===== src/rtl/mips_multicycle_ctrl_pkg.sv =====
// Shared types and encodings for the multi-cycle MIPS control unit.
// Holds the state enum, the opcode/funct values and the datapath select codes.
package mips_ctrl_pkg;

  typedef enum logic [3:0] {
    IDLE, FETCH, DECODE, MEMADR, MEMRD, MEMWB, MEMWR, EXEC,
    ALUWB, IEXEC, IWB, BRANCH, JUMP, ILLEGAL, FAULT
  } state_t;

  // Selects which rule the ALU decoder applies in the current state.
  typedef enum logic [2:0] {
    ALU_CLS_NONE, ALU_CLS_ADD, ALU_CLS_SUB, ALU_CLS_RTYPE, ALU_CLS_ITYPE
  } alu_cls_t;

  localparam logic [5:0] OP_RTYPE = 6'h00;
  localparam logic [5:0] OP_J     = 6'h02;
  localparam logic [5:0] OP_BEQ   = 6'h04;
  localparam logic [5:0] OP_ADDI  = 6'h08;
  localparam logic [5:0] OP_ANDI  = 6'h0C;
  localparam logic [5:0] OP_ORI   = 6'h0D;
  localparam logic [5:0] OP_LW    = 6'h23;
  localparam logic [5:0] OP_SW    = 6'h2B;

  localparam logic [5:0] FN_ADD = 6'h20;
  localparam logic [5:0] FN_SUB = 6'h22;
  localparam logic [5:0] FN_AND = 6'h24;
  localparam logic [5:0] FN_OR  = 6'h25;
  localparam logic [5:0] FN_SLT = 6'h2A;

  localparam logic [2:0] ALU_AND = 3'b000;
  localparam logic [2:0] ALU_OR  = 3'b001;
  localparam logic [2:0] ALU_ADD = 3'b010;
  localparam logic [2:0] ALU_SUB = 3'b110;
  localparam logic [2:0] ALU_SLT = 3'b111;

  localparam logic [1:0] SRCB_RT     = 2'b00;
  localparam logic [1:0] SRCB_FOUR   = 2'b01;
  localparam logic [1:0] SRCB_IMM    = 2'b10;
  localparam logic [1:0] SRCB_IMM_SH = 2'b11;

  localparam logic [1:0] PC_ALU    = 2'b00;
  localparam logic [1:0] PC_ALUOUT = 2'b01;
  localparam logic [1:0] PC_JUMP   = 2'b10;

endpackage


===== src/rtl/mips_multicycle_ctrl_alu_decode.sv =====
// Combinational ALU operation / extender decode.
// The FSM picks the rule class; this block resolves it against opcode and funct.
module mips_alu_decode
  import mips_ctrl_pkg::*;
(
  input  logic [5:0] opcode,
  input  logic [5:0] funct,
  input  alu_cls_t   alu_cls,
  output logic [2:0] alu_op,
  output logic       ext_sel,
  output logic       funct_ok
);

  always_comb begin
    alu_op   = ALU_AND;
    ext_sel  = 1'b1;
    funct_ok = 1'b0;

    case (funct)
      FN_ADD, FN_SUB, FN_AND, FN_OR, FN_SLT: funct_ok = 1'b1;
      default:                               funct_ok = 1'b0;
    endcase

    case (alu_cls)
      ALU_CLS_ADD: alu_op = ALU_ADD;
      ALU_CLS_SUB: alu_op = ALU_SUB;
      ALU_CLS_RTYPE: begin
        case (funct)
          FN_ADD:  alu_op = ALU_ADD;
          FN_SUB:  alu_op = ALU_SUB;
          FN_AND:  alu_op = ALU_AND;
          FN_OR:   alu_op = ALU_OR;
          FN_SLT:  alu_op = ALU_SLT;
          default: alu_op = ALU_AND;
        endcase
      end
      ALU_CLS_ITYPE: begin
        // Logical immediates use a zero-extended operand.
        case (opcode)
          OP_ANDI: begin
            alu_op  = ALU_AND;
            ext_sel = 1'b0;
          end
          OP_ORI: begin
            alu_op  = ALU_OR;
            ext_sel = 1'b0;
          end
          default: alu_op = ALU_ADD;
        endcase
      end
      default: alu_op = ALU_AND;
    endcase
  end

endmodule


===== src/rtl/mips_multicycle_ctrl.sv =====
// Multi-cycle MIPS control FSM: sequences fetch/decode/execute, handshakes with
// memory, and traps illegal instructions and bus timeouts.
module mips_multicycle_ctrl
  import mips_ctrl_pkg::*;
#(
  parameter int MEM_TIMEOUT = 15,
  parameter int TMO_W       = 4
) (
  input  logic       clk,
  input  logic       reset_n,
  input  logic [5:0] opcode,
  input  logic [5:0] funct,
  input  logic       zero,
  input  logic       mem_ready,
  output logic       mem_req,
  output logic       mem_write,
  output logic       iord,
  output logic       ir_write,
  output logic       pc_en,
  output logic [1:0] pc_src,
  output logic       alu_src_a,
  output logic [1:0] alu_src_b,
  output logic [2:0] alu_op,
  output logic       ext_sel,
  output logic       reg_dst,
  output logic       mem_to_reg,
  output logic       reg_write,
  output logic       instr_done,
  output logic       illegal,
  output logic       bus_error
);

  state_t             r_state;
  state_t             w_next;
  logic [TMO_W-1:0]   r_tmo_cnt;
  logic               w_tmo_hit;
  alu_cls_t           w_alu_cls;
  logic [2:0]         w_alu_op;
  logic               w_ext_sel;
  logic               w_funct_ok;

  // A ready in the limit cycle still completes the access.
  assign w_tmo_hit = (r_tmo_cnt == TMO_W'(MEM_TIMEOUT)) && !mem_ready;

  always_comb begin
    case (r_state)
      FETCH, DECODE, MEMADR: w_alu_cls = ALU_CLS_ADD;
      EXEC:                  w_alu_cls = ALU_CLS_RTYPE;
      IEXEC:                 w_alu_cls = ALU_CLS_ITYPE;
      BRANCH:                w_alu_cls = ALU_CLS_SUB;
      default:               w_alu_cls = ALU_CLS_NONE;
    endcase
  end

  mips_alu_decode u_alu_decode (
    .opcode   (opcode),
    .funct    (funct),
    .alu_cls  (w_alu_cls),
    .alu_op   (w_alu_op),
    .ext_sel  (w_ext_sel),
    .funct_ok (w_funct_ok)
  );

  always_comb begin
    w_next = r_state;
    case (r_state)
      IDLE:  w_next = FETCH;
      FETCH: begin
        if (mem_ready)      w_next = DECODE;
        else if (w_tmo_hit) w_next = FAULT;
      end
      DECODE: begin
        case (opcode)
          OP_RTYPE:                 w_next = EXEC;
          OP_LW, OP_SW:             w_next = MEMADR;
          OP_BEQ:                   w_next = BRANCH;
          OP_ADDI, OP_ANDI, OP_ORI: w_next = IEXEC;
          OP_J:                     w_next = JUMP;
          default:                  w_next = ILLEGAL;
        endcase
      end
      MEMADR: w_next = (opcode == OP_LW) ? MEMRD : MEMWR;
      MEMRD: begin
        if (mem_ready)      w_next = MEMWB;
        else if (w_tmo_hit) w_next = FAULT;
      end
      MEMWR: begin
        if (mem_ready)      w_next = FETCH;
        else if (w_tmo_hit) w_next = FAULT;
      end
      EXEC:  w_next = w_funct_ok ? ALUWB : ILLEGAL;
      IEXEC: w_next = IWB;
      MEMWB, ALUWB, IWB, BRANCH, JUMP, ILLEGAL: w_next = FETCH;
      FAULT: w_next = FAULT;
      default: w_next = IDLE;
    endcase
  end

  always_ff @(posedge clk or negedge reset_n) begin
    if (!reset_n) begin
      r_state   <= IDLE;
      r_tmo_cnt <= '0;
    end else begin
      r_state <= w_next;
      // Only the wait states loop on themselves, so any transition starts a fresh count.
      if (w_next != r_state)
        r_tmo_cnt <= '0;
      else if (mem_req && !mem_ready)
        r_tmo_cnt <= r_tmo_cnt + TMO_W'(1);
    end
  end

  always_comb begin
    mem_req    = 1'b0;
    mem_write  = 1'b0;
    iord       = 1'b0;
    ir_write   = 1'b0;
    pc_en      = 1'b0;
    pc_src     = PC_ALU;
    alu_src_a  = 1'b0;
    alu_src_b  = SRCB_RT;
    alu_op     = w_alu_op;
    ext_sel    = w_ext_sel;
    reg_dst    = 1'b0;
    mem_to_reg = 1'b0;
    reg_write  = 1'b0;
    instr_done = 1'b0;
    illegal    = 1'b0;
    bus_error  = 1'b0;
    case (r_state)
      FETCH: begin
        mem_req   = 1'b1;
        alu_src_b = SRCB_FOUR;
        ir_write  = mem_ready;
        pc_en     = mem_ready;
      end
      DECODE: alu_src_b = SRCB_IMM_SH;
      MEMADR: begin
        alu_src_a = 1'b1;
        alu_src_b = SRCB_IMM;
      end
      MEMRD: begin
        mem_req = 1'b1;
        iord    = 1'b1;
      end
      MEMWB: begin
        reg_write  = 1'b1;
        mem_to_reg = 1'b1;
        instr_done = 1'b1;
      end
      MEMWR: begin
        mem_req    = 1'b1;
        mem_write  = 1'b1;
        iord       = 1'b1;
        instr_done = mem_ready;
      end
      EXEC: alu_src_a = 1'b1;
      ALUWB: begin
        reg_write  = 1'b1;
        reg_dst    = 1'b1;
        instr_done = 1'b1;
      end
      IEXEC: begin
        alu_src_a = 1'b1;
        alu_src_b = SRCB_IMM;
      end
      IWB: begin
        reg_write  = 1'b1;
        instr_done = 1'b1;
      end
      BRANCH: begin
        alu_src_a  = 1'b1;
        pc_src     = PC_ALUOUT;
        pc_en      = zero;
        instr_done = 1'b1;
      end
      JUMP: begin
        pc_src     = PC_JUMP;
        pc_en      = 1'b1;
        instr_done = 1'b1;
      end
      ILLEGAL: illegal = 1'b1;
      FAULT: begin
        bus_error = 1'b1;
        ext_sel   = 1'b0;
      end
      default: ;
    endcase
  end

endmodule


===== config.mk =====
export PLATFORM = ihp-sg13g2
export DESIGN_NAME = mips_multicycle_ctrl
export DESIGN_NICKNAME = d
export VERILOG_FILES = /design/src/rtl/mips_multicycle_ctrl_pkg.sv /design/src/rtl/mips_multicycle_ctrl_alu_decode.sv /design/src/rtl/mips_multicycle_ctrl.sv
export SDC_FILE = /design/constraint.sdc
export NUM_CORES = 1
export LEC_CHECK = 0
export BUFFER_PORTS_ARGS = -buffer_cell sg13g2_buf_1
export CAP_MARGIN = 10
export CORE_AREA = 22 22 85 88
export CTS_CLUSTER_SIZE = 5
export DETAILED_ROUTE_END_ITERATION = 6
export DIE_AREA = 0 0 107 110
export HOLD_SLACK_MARGIN = 0.08
export PLACE_DENSITY_LB_ADDON = 0.25
export RECOVER_POWER = 25
export SLEW_MARGIN = 15
export SYNTH_ARGS = -nofsm -noshare
export SYNTH_HDL_FRONTEND = slang
export SYNTH_HIERARCHICAL = 1
export SYNTH_SLANG_ARGS = --single-unit

===== constraint.sdc =====
create_clock -name clk -period 1.6 [get_ports clk]
set_input_delay 0.16 -clock clk [delete_from_list [all_inputs] [get_ports clk]]
set_output_delay 0.16 -clock clk [all_outputs]
set_load 0.02 [all_outputs]

### Word-level counts from Yosys, hierarchy flattened

Cells that the tools add are included.

* bits in registers: 8
* bits of input ports: 16
* output and inout bits: 20
* word-level logic and storage cells: 85

* add/subtract/negate cells: 1
* eq/ne operators: 32
* mux-type cells: 32
* reduce and logical (&&, ||, !) cells: 18

Operators by type and width (count)
* 6-bit equality test, second input constant: 7
* 3-bit case mux with 4 select lines: 3
* 4-bit case mux with 9 select lines: 1
* 4-bit equality test, second input constant: 8
* 4-bit 2-to-1 mux: 6
* 4-bit case mux with 5 select lines: 1
* 6-bit by 4-bit equality test with 1-bit output, second input constant: 3
* 4-bit by 3-bit equality test with 1-bit output, second input constant: 4
* 1-bit 2-to-1 mux: 14
* 3-bit OR reduction: 4
* 5-bit OR reduction: 2
* 4-bit by 2-bit equality test with 1-bit output, second input constant: 2
* 2-bit case mux with 2 select lines: 2
* 2-bit OR reduction: 4
* 7-bit OR reduction: 1
* 3-bit by 2-bit equality test with 1-bit output, second input constant: 2
* 6-bit by 2-bit equality test with 1-bit output, second input constant: 1
* 6-bit by 3-bit equality test with 1-bit output, second input constant: 1
* 6-bit logical NOT: 1
* 2-bit case mux with 3 select lines: 1
* 4-bit by 1-bit adder with 4-bit output, second input constant: 1
* 4-bit by 1-bit equality test with 1-bit output, second input constant: 1
* 4-bit logical NOT: 1
* 4-bit inequality test: 1
* 10 further kinds: 11

### Longest topological paths before layout

Gate-level depths: netlist of run 1.

* word-level depth: 7
* gate-level depth with buffers: 10
* gate-level depth less buffers: 10

### By module

The synthesis of run 1 kept the hierarchy.

By module, submodules not included
* mips_multicycle_ctrl: instances 1, cells an instance 147, area an instance 1816.0 um2, sequential area each 391.9 um2
* mips_alu_decode: instances 1, cells an instance 27, area an instance 263.1 um2, sequential area each 0.0 um2

### Worst setup path after synthesis of run 1

OpenSTA, ideal clock, no wires.

* path kind: flip-flop to flip-flop
* start point: register r_state[3]
* end point: register r_tmo_cnt[0]
* library setup time: 127 ps
* arrival: 1185 ps
* required time: 1473 ps
* path slack: 288 ps
* stages on the path, launching flop included: 9
* buffers on the path: 1
* period minus slack after synthesis: 1312 ps
* path through: dfrbpq_1 > buf_8 > nor2b_1 > a21oi_1 > o21ai_1 > or4_1 > xor2_1 > or4_1 > o21ai_1

* word-level cells in the longest chain between the ends: 5
* elaborated cells on any way between the ends: 27
* those cells by class: eq/ne (15); mux (7); reduce/logical (5)

RTL lines
* start: declaration: line mips_multicycle_ctrl.sv:33 `state_t r_state;`
* start signal: assignment: line mips_multicycle_ctrl.sv:104 `r_state <= w_next;`
* 4-bit equality test (tied with other cells): line mips_multicycle_ctrl.sv:66 `case (r_state)`
* 7-bit OR reduction (no line) (tied with other cells)
* 4-bit case mux with 9 select lines / 1-bit 2-to-1 mux (equally long branches): line mips_multicycle_ctrl.sv:66, mips_multicycle_ctrl.sv:130
* 4-bit inequality test / 1-bit logical AND (equally long branches): line mips_multicycle_ctrl.sv:106, mips_multicycle_ctrl.sv:108
* 4-bit 2-to-1 mux / 2-bit nonzero test (equally long branches)
* end signal: assignment: line mips_multicycle_ctrl.sv:109 `r_tmo_cnt <= r_tmo_cnt + TMO_W'(1);`
* end: declaration: line mips_multicycle_ctrl.sv:35 `logic [TMO_W-1:0] r_tmo_cnt;`

Parallel ways exist; a longest one is shown, timed or not.
A chain may end at the register's enable or synchronous reset.

### Final worst setup path of run 1

* start point: register r_state[0]
* end point: output port alu_op[1]

* word-level cells in the longest chain between the ends: 5
* elaborated cells on any way between the ends: 13
* those cells by class: eq/ne (10); mux (2); reduce/logical (1)

RTL lines
* 4-bit by 2-bit equality test with 1-bit output / 4-bit by 1-bit equality test with 1-bit output (equally long branches): line mips_multicycle_ctrl.sv:46 `case (r_state)`
* 3-bit OR reduction: line mips_multicycle_ctrl.sv:46
* 3-bit case mux with 4 select lines *: line mips_multicycle_ctrl.sv:46
* named net w_alu_cls[0]: line mips_multicycle_ctrl.sv:37 `alu_cls_t w_alu_cls;`
* 3-bit equality test (tied with other cells): line mips_multicycle_ctrl_alu_decode.sv:24 `case (alu_cls)`
* 3-bit case mux with 4 select lines *: line mips_multicycle_ctrl_alu_decode.sv:24
* end: declaration: line mips_multicycle_ctrl.sv:23 `output logic [2:0] alu_op,`

Mark *: on every way through the listed nets, which the timed path passes. The rest lies on a longest branch.

==> results of run 1 <==
where the power goes:
part	internal [mW]	total [mW]	switching (mW)
logic	0.439	1.07	0.629
clock network	0.0368	0.0708	0.0339
registers	0.347	0.398	0.0512
total	0.823	1.54	0.714
cell type report:
type / count / share of cell area
clock buffer: 3 / 0.0117
multi-input combinational: 150 / 0.640
sequential: 8 / 0.169
timing repair buffer: 51 / 0.163
inverter: 7 / 0.0163
flip-flops by register name, summed over array words and instances (netlist names):
signal and flops:
r_tmo_cnt 4, r_state 4
worst paths after layout:
path / end / slack, ns
setup / recovery: alu_op[1] / 0.14
hold / removal: r_state[2] / 0.35
setup reg to reg: r_tmo_cnt[3] / 0.15
hold reg to reg: r_tmo_cnt[0] / 0.35
max in group asynchronous: r_tmo_cnt[1] / 1.22
min in group clk: r_tmo_cnt[0] / 0.35
metrics by stage:
stage          hold slack [ns]  cells
2_1_floorplan            0.257    174
3_3_place_gp             0.333    216
3_5_place_dp             0.343    216
4_1_cts                  0.350    219
5_1_grt                  0.373    219
6_report                 0.352    219
per-layer routing:
| metal | share of wire | routed length (µm) | GRT usage | up-vias |
|---|---|---|---|---|
| Metal5 | 0 | 0 | 0 | - |
| Metal1 | - | - | - | 703 |
| Metal2 | 0.51 | 2410 | 0.143 | 621 |
| Metal4 | 0.033 | 156 | 0 | 0 |
| Metal3 | 0.46 | 2170 | 0.0898 | 37 |
cells by family after synthesis:
kind of cell	after synthesis
mux	2
simple gates	110
xor+xnor	4
compound gates	34
buf+inv	16
flops	8
worst reg2reg max path: stages (launching register included):
cell and delay (ns):
sg13g2_dfrbpq_1 0.25, sg13g2_buf_2 0.14, sg13g2_nand2b_1 0.13, sg13g2_or2_1 0.15, sg13g2_a21oi_1 0.12, sg13g2_or4_1 0.15
sg13g2_xor2_1 0.09, sg13g2_or2_1 0.14, sg13g2_nor4_1 0.13
cell usage in the layout (no fill, tap or decap), types with 2 or more instances in the layout:
cell type,instances
sg13g2_buf_1,48
sg13g2_nor2_1,16
sg13g2_nand2_1,15
sg13g2_a21oi_1,12
sg13g2_or2_1,11
sg13g2_nand2b_1,10
sg13g2_nor2b_1,9
sg13g2_and2_1,9
sg13g2_o21ai_1,9
sg13g2_nor3_1,8
sg13g2_inv_1,7
sg13g2_dfrbpq_1,7
sg13g2_a22oi_1,6
sg13g2_nand4_1,5
sg13g2_buf_2,5
sg13g2_nor4_1,4
sg13g2_or4_1,4
sg13g2_nand3_1,4
sg13g2_xor2_1,4
sg13g2_a221oi_1,3
sg13g2_nor2b_2,3
sg13g2_a21o_1,3
sg13g2_and3_1,3
sg13g2_nand2b_2,2
sg13g2_mux2_1,2
sg13g2_nand3b_1,2
==> results summary, run 1 <==
Each instance of the synthesized netlist takes up on average 12.0 µm². Timing analysis after detailed placement gives a worst setup slack of 0.0807 ns. 0 antenna diodes ended up in the layout. After synthesis, the largest family of logic cells by area is simple AND/OR/NAND/NOR gates. The class of the most critical hold timing path is in -> async.

Sorting the synthesized cells by area gives the leading types as sg13g2_dfrbpq_1, sg13g2_a21oi_1, sg13g2_buf_8. The count of antenna-violating nets left after detailed routing came out at 0. The share of synthesized area in the top cell type comes to 0.189. The average via count per standard cell is 6.21. For this design the static power due to leakage is 113 nW.

The worst slew slack as a fraction of its limit came out at 0.917. The die span in y is 110 µm. The number of failing hold endpoints at the final stage came out at 0. In this run, synthesis produced a sequential element count of 8.

The number of sinks on the clock net came out at 8. The commonest cells after synthesis are sg13g2_nor2_1, sg13g2_nand2_1, sg13g2_a21oi_1. The global-route congestion overflow total is 0. The clock transition at the registers of the reported paths is 0.04 ns. The cts-stage hold buffer count came out at 0. The mux share of post-synthesis cell area came out at 0.0175.

The floorplan step defined a core boundary enclosing 4040 µm². The maximum VDD drop came out at 5.12 mV. The fraction of the cycle the final worst path needs is 0.910. The total number of nets in the final design is 237. The buffer and inverter count on the worst path is 2. The signal arrival time at the worst endpoint came out at 1.30 ns. In the global route stage, overall resource usage came out at 0.0568. For the worst flop-to-flop path, the logic depth is 8. The launching point of the worst reg2reg path is r_state[1].

After clock tree synthesis, the setup repair step added 0 buffers. The signed area change from the synthesized netlist to the final layout came out at 12.3%. The routed layout has 1361 vias. The first global-routing pass estimated 7.60 mm of wire. The global placement routability congestion came out at 0.565. The tree is rooted in a sg13g2_buf_2. The power per cell area is 658 nW/µm². The buffer depth of the longest clock path is 2. The well-tap cell count is 0. Counting every instance in the synthesized netlist gives 174. Traced cell by cell, the critical path runs through buf_1 > o21ai_1 > a21oi_1 > nor2_1 > a21o_1 > o21ai_1 > buf_1.

The fraction of the mapped netlist area in simple logic gates came out at 0.502. The clock insertion delay at the later pin of the skew report is 0.14 ns. The number of nets produced by synthesis is 190.

The count of buffers added on input and output ports is 35. The fraction of the mapped netlist area in compound gates is 0.167. The flow ran to the end, and the final reports show no timing, DRC or antenna violations. The netlist uses 32 different library cells.

Derived from the worst setup path, the maximum achievable clock frequency is 687 MHz. The register cell area after layout came out at 394 µm². The overall die area came out at 11800 µm². The most critical setup path has its startpoint at r_state[0]. The H-tree level count came out at 1. The quantity of gates resized following cts is 0.

Among cell families on the critical path, the largest total delay comes from compound AO/OA/AOI/OAI gates. The slew at the pin closest to its max-slew limit came out at 0.208 ns. The total setup violations reported at the end of the flow is 0. The synthesized cell area came out at 2080 µm². The total negative slack for setup checks is 0 ns. For this run, the register share of the synthesized area comes to 0.189. The highest net fanout along the worst path came out at 8.

The number of pins with negative max-slew slack in the final report is 0. Dividing the detail-routed wire length by the instance count gives 21.6 µm. Summing all non-filler instances in the final layout gives an area of 2340 µm². The cell type with the largest total area after synthesis is sg13g2_dfrbpq_1. The kind of end point of the critical path is a primary output. The instance count on the critical path came out at 7. STA classifies the critical path startpoint as a register. The detailed-routing iteration count for the pre-antenna-repair pass came out at 4.

The HPWL after detailed placement is 4.04 mm. Among all cell types in the netlist, the one instantiated most often is sg13g2_nor2_1. The most common flop cell mapped by yosys is sg13g2_dfrbpq_1. The multi-input combinational cells in the finished layout cover a total of 1500 µm². The row count came out at 17.

The detailed router's first-iteration violation count came out at 75. The post-route DRC violation count came out at 0. The final cell utilization of the core is 0.578. The required arrival time at the worst endpoint is 1.44 ns. The die is 107 µm wide.

On the final layout, the worst clock skew is 0.00146 ns. Subtracting the final worst setup slack from the clock period gives 1.46 ns. On the worst path, the slowest cell contributes a delay of 0.27 ns. The maximum number of pins on one net before global-route repair is 9. The share of final-layout standard cells stronger than drive strength 1 came out at 0.0776.

TritonCTS built the clock tree. The worst setup path is of the reg -> out kind. The number of fill cells in the layout came out at 248. The placed instances occupy a cell area of 2290 µm². The largest individual stage delay along the critical path comes from the cell sg13g2_dfrbpq_1. The I/O pin count came out at 36.

The via count of the first global-routing pass came to 1343. The max-fanout violation count came out at 0. Of the total synthesized cell area, the portion taken by XOR and XNOR cells is 0.0279. The warning count from the yosys run is 4.

The number of antenna violations at the first check in global routing is 0. The routed wire length came out at 4.73 mm. The total chip power is 1.54 mW. The number of violations of the max-capacitance limit is 0. The worst-case setup margin in the final layout is 0.145 ns. Setup repair after global routing left no endpoint under its margin.

The number of clock buffers inserted by TritonCTS is 3. The starting density of the core is 0.515.
Note: power is estimated with default switching activity, not from simulation.
==> run 2, diff against run 1 <==
- CORE_AREA: 22 22 85 88 -> 18 18 81 84
- DIE_AREA: 0 0 107 110 -> 0 0 99 102
- clock period: 1.6 -> 1.7 ns (I/O delays scaled with it)
==> results summary, run 2 (same netlist as run 1, synthesis figures left out) <==
The die span in y is 102 µm (was 110 µm). The global placement routability congestion came out at 0.492 (was 0.565). The most common cell after layout, fill and taps aside was sg13g2_buf_1 (unchanged).

The total setup violations reported at the end of the flow was 0 (unchanged). The max-fanout violation count is 0 (unchanged). The detailed router's first-iteration violation count came to 118 (was 75). The total number of nets in the final design came out at 233 (was 237). The post-CTS setup repair buffer count was 0 (unchanged). The kind of end point of the critical path is a primary output (unchanged). The slew at the pin closest to its max-slew limit came out at 0.210 ns (was 0.208 ns). The launching point of the worst reg2reg path is r_state[1] (unchanged).

The total negative slack for setup checks came out at 0 ns (unchanged). The average wire per cell in the routed design is 21.8 µm (was 21.6 µm). The register cell area after layout is 394 µm² (unchanged). The number of clock buffers inserted by TritonCTS is 3 (unchanged). The leakage power total came out at 114 nW (was 113 nW). The overall die area came to 10100 µm² (was 11800 µm²). The average via count per standard cell is 6.15 (was 6.21). The final standard cell area without fillers is 2300 µm² (was 2340 µm²).

The number of vias after detailed routing came to 1322 (was 1361). The number of violations of the max-capacitance limit is 0 (unchanged). The starting density of the core was 0.519 (was 0.515). The class of the most critical hold timing path is reg -> reg (was in -> async). The final cell utilization of the core came out at 0.574 (was 0.578). The required arrival time at the worst endpoint came out at 1.53 ns (was 1.44 ns). The number of pins with negative max-slew slack in the final report is 0 (unchanged). The placed instance area is 2260 µm² (was 2290 µm²).

The number of sinks on the clock net is 8 (unchanged). The clock transition at the registers of the reported paths came out at 0.04 ns (about the same). The share of final-layout standard cells stronger than drive strength 1 is 0.0744 (was 0.0776).

The number of antenna violations at the first check in global routing was 0 (unchanged). The worst hold path terminates at r_tmo_cnt[0]. The quantity of gates resized following cts came out at 0 (unchanged). RSZ-0062 raised after global routing: no (unchanged).

The pre-CTS setup slack came to 0.181 ns (was 0.0807 ns). The fraction of the cycle the final worst path needs is 0.888. The global-route wire length before repair was 7.71 mm (was 7.60 mm). The well-tap cell count came out at 0 (unchanged). Outcome: finished, final reports clean (unchanged). The area used by multi-input combinational logic came out at 1500 µm² (about the same).

Commonest cells after routing, fill and taps aside: sg13g2_buf_1, sg13g2_nand2_1, sg13g2_nor2_1 (was sg13g2_buf_1, sg13g2_nor2_1, sg13g2_nand2_1). The setup clock skew after layout was 0.000288 ns (was 0.00146 ns). The shortest period the worst path allows is 1.51 ns. The worst slew slack as a fraction of its limit is 0.916 (was 0.917). The maximum VDD drop was 4.01 mV (was 5.12 mV). The type of the worst setup path is reg -> out (unchanged). The worst-case setup margin in the final layout is 0.190 ns (was 0.145 ns). The global-route congestion overflow total is 0 (unchanged). The global router's overall resource usage came out at 0.0651 (was 0.0568).

The clock tree root driver cell was sg13g2_buf_2 (unchanged). The cell depth of the worst hold path is 2. The cts-stage hold buffer count is 0 (unchanged).

The element type at the critical path start was a register (unchanged). Biggest registers after layout: r_state: 4 flops, r_tmo_cnt: 4 flops (unchanged). The row count came to 17 (unchanged). The signed area change from the synthesized netlist to the final layout came to 10.7% (was 12.3%).

The buffer depth of the longest clock path came out at 2 (unchanged). The register-to-register setup slack is 0.22 ns (was 0.15 ns). The signal arrival time at the worst endpoint is 1.34 ns (was 1.30 ns). The clock insertion delay at the later pin of the skew report is 0.14 ns (about the same).

The half-perimeter wire length of the detailed placement result is 3.97 mm (was 4.04 mm). The maximum number of pins on one net before global-route repair came to 9 (unchanged). The CTS tree is done (unchanged). The highest net fanout along the worst path was 8 (unchanged). The number of buffer cells added on primary ports is 35 (unchanged). The width of the die came out at 99 µm (was 107 µm). The launch point of the worst path is r_state[1] (was r_state[0]).

The power per cell area is 621 nW/µm² (was 658 nW/µm²). The number of failing hold endpoints at the final stage is 0 (unchanged). The startpoint identified for the worst hold timing path is r_tmo_cnt[0]. The count of antenna-violating nets left after detailed routing is 0 (unchanged). The H-tree level count is 1 (unchanged).

The peak clock frequency supported by timing came out at 662 MHz. The detailed-routing iteration count for the pre-antenna-repair pass is 4 (unchanged). The number of diodes added for antenna fixing came to 0 (unchanged).

The via count of the first global-routing pass came to 1321 (was 1343). The number of fill cells in the layout came out at 246 (was 248). The worst flop-to-flop path endpoint is r_tmo_cnt[3] (unchanged). The post-route DRC violation count is 0 (unchanged).

The I/O pin count is 36 (unchanged). The area of the placeable core came to 4010 µm² (was 4040 µm²). The logic depth of the worst register-to-register path is 8 (unchanged).

The routed wire length was 4.68 mm (was 4.73 mm).
-- run 2: changes by cell type in the layout (fill, tap and decap cells not counted), sizes merged --
| cell | previous run | this run |
|---|---|---|
| buf | 54 | 50 |
-- run 2: final cells by class --
cell class | count | share of cell area
inverter | 7 | 0.0165
multi-input combinational | 150 | 0.652
clock buffer | 3 | 0.0118
sequential | 8 | 0.171
timing repair buffer | 47 | 0.148
-- run 2: report_power, final --
| part | switching, mW | internal (mW) | total, mW |
|---|---|---|---|
| Combinational | 0.593 | 0.395 | 0.987 |
| Sequential | 0.0483 | 0.326 | 0.375 |
| Clock | 0.0335 | 0.0347 | 0.0683 |
-- run 2: layer usage --
layer / track usage / wire length (µm) / vias to the layer above
Metal1: - / - / 696
Metal2: 0.169 / 2600 / 602
Metal3: 0.0977 / 2010 / 24
Metal4: 0.000940 / 74 / 0
Metal5: 0 / 0 / -
-- run 2: worst max-delay path by stage --
stage	endpoint	slack (ns)	cells after the start
2_1_floorplan	r_tmo_cnt[0]	0.39	8
3_3_place_gp	r_tmo_cnt[2]	0.23	8
3_5_place_dp	r_tmo_cnt[0]	0.18	11
4_1_cts	alu_op[0]	0.07	8
5_1_grt	r_tmo_cnt[1]	0.02	8
6_report	alu_op[0]	0.19	8
-- run 2: stage by stage --
stage          total power, mW  std cells  hold WS (ns)
6_report                  1.43        215         0.362
5_1_grt                   1.56        215         0.376
4_1_cts                   1.41        215         0.365
3_5_place_dp              1.34        212         0.353
3_3_place_gp              1.31        212         0.337
2_1_floorplan             1.19        174         0.267
-- run 2: critical path, stage by stage (launching register included) --
cell and delay, ns:
sg13g2_dfrbpq_1 0.25, sg13g2_buf_1 0.16, sg13g2_buf_1 0.12, sg13g2_o21ai_1 0.12
sg13g2_a21oi_2 0.12, sg13g2_nor2_2 0.10, sg13g2_nand4_1 0.13, sg13g2_o21ai_1 0.06
sg13g2_buf_1 0.14
==> run 3, diff against run 2 <==
- ABC_AREA: default -> 1
- CTS_CLUSTER_SIZE: 5 -> default
==> results summary, run 3 <==
Outcome: finished, final reports clean (unchanged). The quantity of gates resized following cts is 0 (unchanged). The H-tree level count was 1 (unchanged). The cell type with the largest total area after synthesis was sg13g2_dfrbpq_1 (unchanged). The average wire per cell in the routed design came out at 17.6 µm (was 21.8 µm). The cell depth of the worst hold path is 4 (was 2). The kind of end point of the critical path is a primary output (unchanged). The post-synthesis cell type count came out at 24 (was 32). The maximum number of pins on one net before global-route repair is 9 (unchanged).

The clock insertion delay at the later pin of the skew report came to 0.16 ns (was 0.14 ns). The signed area change from the synthesized netlist to the final layout is 12.2% (was 10.7%). The total Metal3 wirelength after detailed routing is 1.75 mm (was 2.01 mm).

The uppermost metal layer occupied by signal nets is Metal5 (was Metal4). The cell repeated most along the worst path was sg13g2_nor3_1 (was sg13g2_buf_1). The clock tree root driver cell is sg13g2_buf_2 (unchanged). The required arrival time at the worst endpoint is 1.53 ns (about the same). The gate count after technology mapping is 186 (was 174).

The number of vias after detailed routing is 1204 (was 1322). The die span in y came out at 102 µm (unchanged). The shortest period the worst path allows is 1.48 ns (was 1.51 ns).

The total setup violations reported at the end of the flow was 0 (unchanged). Cells traversed along the worst timing path: buf_2 > nand2_2 > nor3_1 > nor3_1 > nand2_1 > nor2b_1 > buf_1 (was buf_1 > buf_1 > o21ai_1 > a21oi_2 > nor2_2 > nand4_1 > o21ai_1 > buf_1). The Metal4 wire length was 102 µm (was 74 µm). The well-tap cell count came to 0 (unchanged).

The overall die area is 10100 µm² (unchanged). The global placement routability congestion came out at 0.519 (was 0.492). The width of the die is 99 µm (unchanged). The cell family with the largest share of critical-path delay is simple AND/OR/NAND/NOR gates (was buffers and inverters). The number of violations of the max-capacitance limit is 0 (unchanged).

The I/O pin count came out at 36 (unchanged). The slowest cell on the critical path is sg13g2_nor3_1 (was sg13g2_dfrbpq_1). The type of the worst setup path is reg -> out (unchanged).

The via count of the first global-routing pass came to 1279 (was 1321). The routed wire length is 3.95 mm (was 4.68 mm). The warning count from the yosys run came to 4 (unchanged). The worst slew slack as a fraction of its limit came out at 0.890 (was 0.916).

The global-route wire length before repair came out at 6.72 mm (was 7.71 mm). The detailed router's first-iteration violation count is 81 (was 118). The global router's overall resource usage came to 0.0573 (was 0.0651). The average via count per standard cell came out at 5.38 (was 6.15). The starting density of the core is 0.494 (was 0.519). The leakage power total came out at 116 nW (was 114 nW). The post-route DRC violation count came out at 0 (unchanged). RSZ-0062 raised after global routing: no (unchanged).

The number of buffer cells added on primary ports is 35 (unchanged). The total routed wire length on the Metal2 layer is 2.09 mm (was 2.60 mm). The clock transition at the registers of the reported paths is 0.06 ns (was 0.04 ns). The synthesized cell area came to 1980 µm² (was 2080 µm²). The highest net fanout along the worst path was 8 (unchanged). The fraction of the cycle the final worst path needs is 0.873 (was 0.888).

The number of diodes added for antenna fixing is 0 (unchanged). The flip-flop and latch count after synthesis came out at 8 (unchanged). The share of the synthesized area in the top cell type came out at 0.198 (was 0.189). The row count is 17 (unchanged).

The number of pins with negative max-slew slack in the final report came to 0 (unchanged). The class of the most critical hold timing path is in -> reg (was reg -> reg). The maximum VDD drop is 9.41 mV (was 4.01 mV).

The area of the placeable core came out at 4010 µm² (unchanged). The number of antenna violations at the first check in global routing is 0 (unchanged). The launch instance of the worst min-delay path is mem_ready (was r_tmo_cnt[0]). The total number of nets in the final design came to 242 (was 233). The post-CTS setup repair buffer count is 0 (unchanged). The number of sinks on the clock net came out at 8 (unchanged). The buffer and inverter count on the worst path is 2 (was 3). The logic depth of the worst register-to-register path came out at 12 (was 8). The buffer depth of the longest clock path was 2 (unchanged). The cts-stage hold buffer count came out at 0 (unchanged). The slew at the pin closest to its max-slew limit came to 0.275 ns (was 0.210 ns). The CTS tree is done (unchanged).

The share of final-layout standard cells stronger than drive strength 1 is 0.228 (was 0.0744). The signal arrival time at the worst endpoint came to 1.31 ns (was 1.34 ns). The detailed-routing iteration count for the pre-antenna-repair pass came out at 4 (unchanged). The half-perimeter wire length of the detailed placement result is 3.42 mm (was 3.97 mm). The count of antenna-violating nets left after detailed routing is 0 (unchanged). The launching point of the worst reg2reg path is r_state[0] (was r_state[1]). The most common flop cell mapped by yosys is sg13g2_dfrbpq_1 (unchanged). The worst flop-to-flop path endpoint is r_tmo_cnt[0] (was r_tmo_cnt[3]). The sequential-to-total area share from yosys stat is 0.198 (was 0.189).

The global-route congestion overflow total came to 0 (unchanged). The peak clock frequency supported by timing is 674 MHz (was 662 MHz). The setup clock skew after layout is 0.0119 ns (was 0.000288 ns). The number of nets produced by synthesis was 202 (was 190).

The number of clock buffers inserted by TritonCTS came out at 3 (unchanged). Top cell types by occurrence after synthesis: sg13g2_nand2_1, sg13g2_nor2_1, sg13g2_inv_1, sg13g2_nor2_2, sg13g2_nand3_1 (was sg13g2_nor2_1, sg13g2_nand2_1, sg13g2_a21oi_1). The register-to-register setup slack was 0.27 ns (was 0.22 ns). Biggest registers after layout: r_state: 4 flops, r_tmo_cnt: 4 flops (unchanged). The total negative slack for setup checks came out at 0 ns (unchanged). The power per cell area was 620 nW/µm² (was 621 nW/µm²). The mean instance size in the synthesized netlist is 10.7 µm² (was 12.0 µm²). Commonest cells after routing, fill and taps aside: sg13g2_nand2_1, sg13g2_buf_1, sg13g2_nor2_1 (was sg13g2_buf_1, sg13g2_nand2_1, sg13g2_nor2_1). Largest cells by area after synthesis: sg13g2_dfrbpq_1, sg13g2_nand2_1, sg13g2_nor2_2 (was sg13g2_dfrbpq_1, sg13g2_a21oi_1, sg13g2_buf_8). The placed instance area was 2200 µm² (was 2260 µm²). The peak per-stage delay on the critical path is 0.24 ns (was 0.25 ns). The most common cell after layout, fill and taps aside was sg13g2_nand2_1 (was sg13g2_buf_1). The library cell with the highest instance count after synthesis is sg13g2_nand2_1 (was sg13g2_nor2_1). The max-fanout violation count came out at 0 (unchanged). The number of failing hold endpoints at the final stage is 0 (unchanged). The element type at the critical path start is a register (unchanged). The final standard cell area without fillers came out at 2220 µm² (was 2300 µm²).

The worst hold path endpoint is r_state[2] (was r_tmo_cnt[0]).
[run 3: layout make-up]
cell class	count	area [µm²]
Clock buffer	3	27.2
Fill cell	267	1790
Inverter	27	172
Multi-Input combinational cell	150	1370
Sequential cell	8	392
Timing Repair Buffer	36	263
[run 3: cell families (layout without fill, tap and decap cells)]
logic type,count (synthesis),after routing,share of synthesized area
DFF,8,8,0.198
buffers and inverters,28,66,0.110
and+or+nand+nor,137,137,0.622
xor gates and xnor gates,3,3,0.0220
AOI/OAI and AO/OA,10,10,0.0485
[run 3: per-layer routing]
metal,vias up,GRT usage
Metal1,661,-
Metal2,509,0.139
Metal3,32,0.0944
Metal4,2,0
Metal5,-,0
[run 3: where the power goes]
| part | total [mW] | internal (mW) | switching [mW] |
|---|---|---|---|
| Sequential | 0.388 | 0.342 | 0.0456 |
| Combinational | 0.911 | 0.310 | 0.601 |
| Clock | 0.0796 | 0.0350 | 0.0445 |
[run 3: tightest hold or removal path, cell delays in order]
cell and delay (ns):
sg13g2_buf_1 0.09, sg13g2_nor2_2 0.09, sg13g2_nor3_2 0.05, sg13g2_nand2_2 0.03
[run 3: how the worst max path moves through the flow]
stage | endpoint | cells after the start | from | slack (ns)
4_1_cts | alu_op[0] | 8 | r_state[0] | 0.16
3_5_place_dp | alu_op[0] | 8 | r_state[0] | 0.35
5_1_grt | ext_sel | 7 | r_state[0] | 0.04
2_1_floorplan | r_tmo_cnt[3] | 12 | r_state[2] | 0.54
6_report | ext_sel | 7 | r_state[0] | 0.22
3_3_place_gp | ext_sel | 7 | r_state[3] | 0.33
[run 3: metrics by stage]
step | utilization | instances | total power, mW | hold slack [ns] | worst slack [ns]
2_1_floorplan | - | 186 | 1.12 | 0.267 | 0.537
3_3_place_gp | 0.548 | 221 | 1.31 | 0.345 | 0.329
3_5_place_dp | 0.548 | 221 | 1.30 | 0.341 | 0.351
4_1_cts | 0.555 | 224 | 1.38 | 0.343 | 0.162
5_1_grt | 0.554 | 224 | 1.50 | 0.372 | 0.0432
6_report | 0.554 | 224 | 1.38 | 0.340 | 0.215
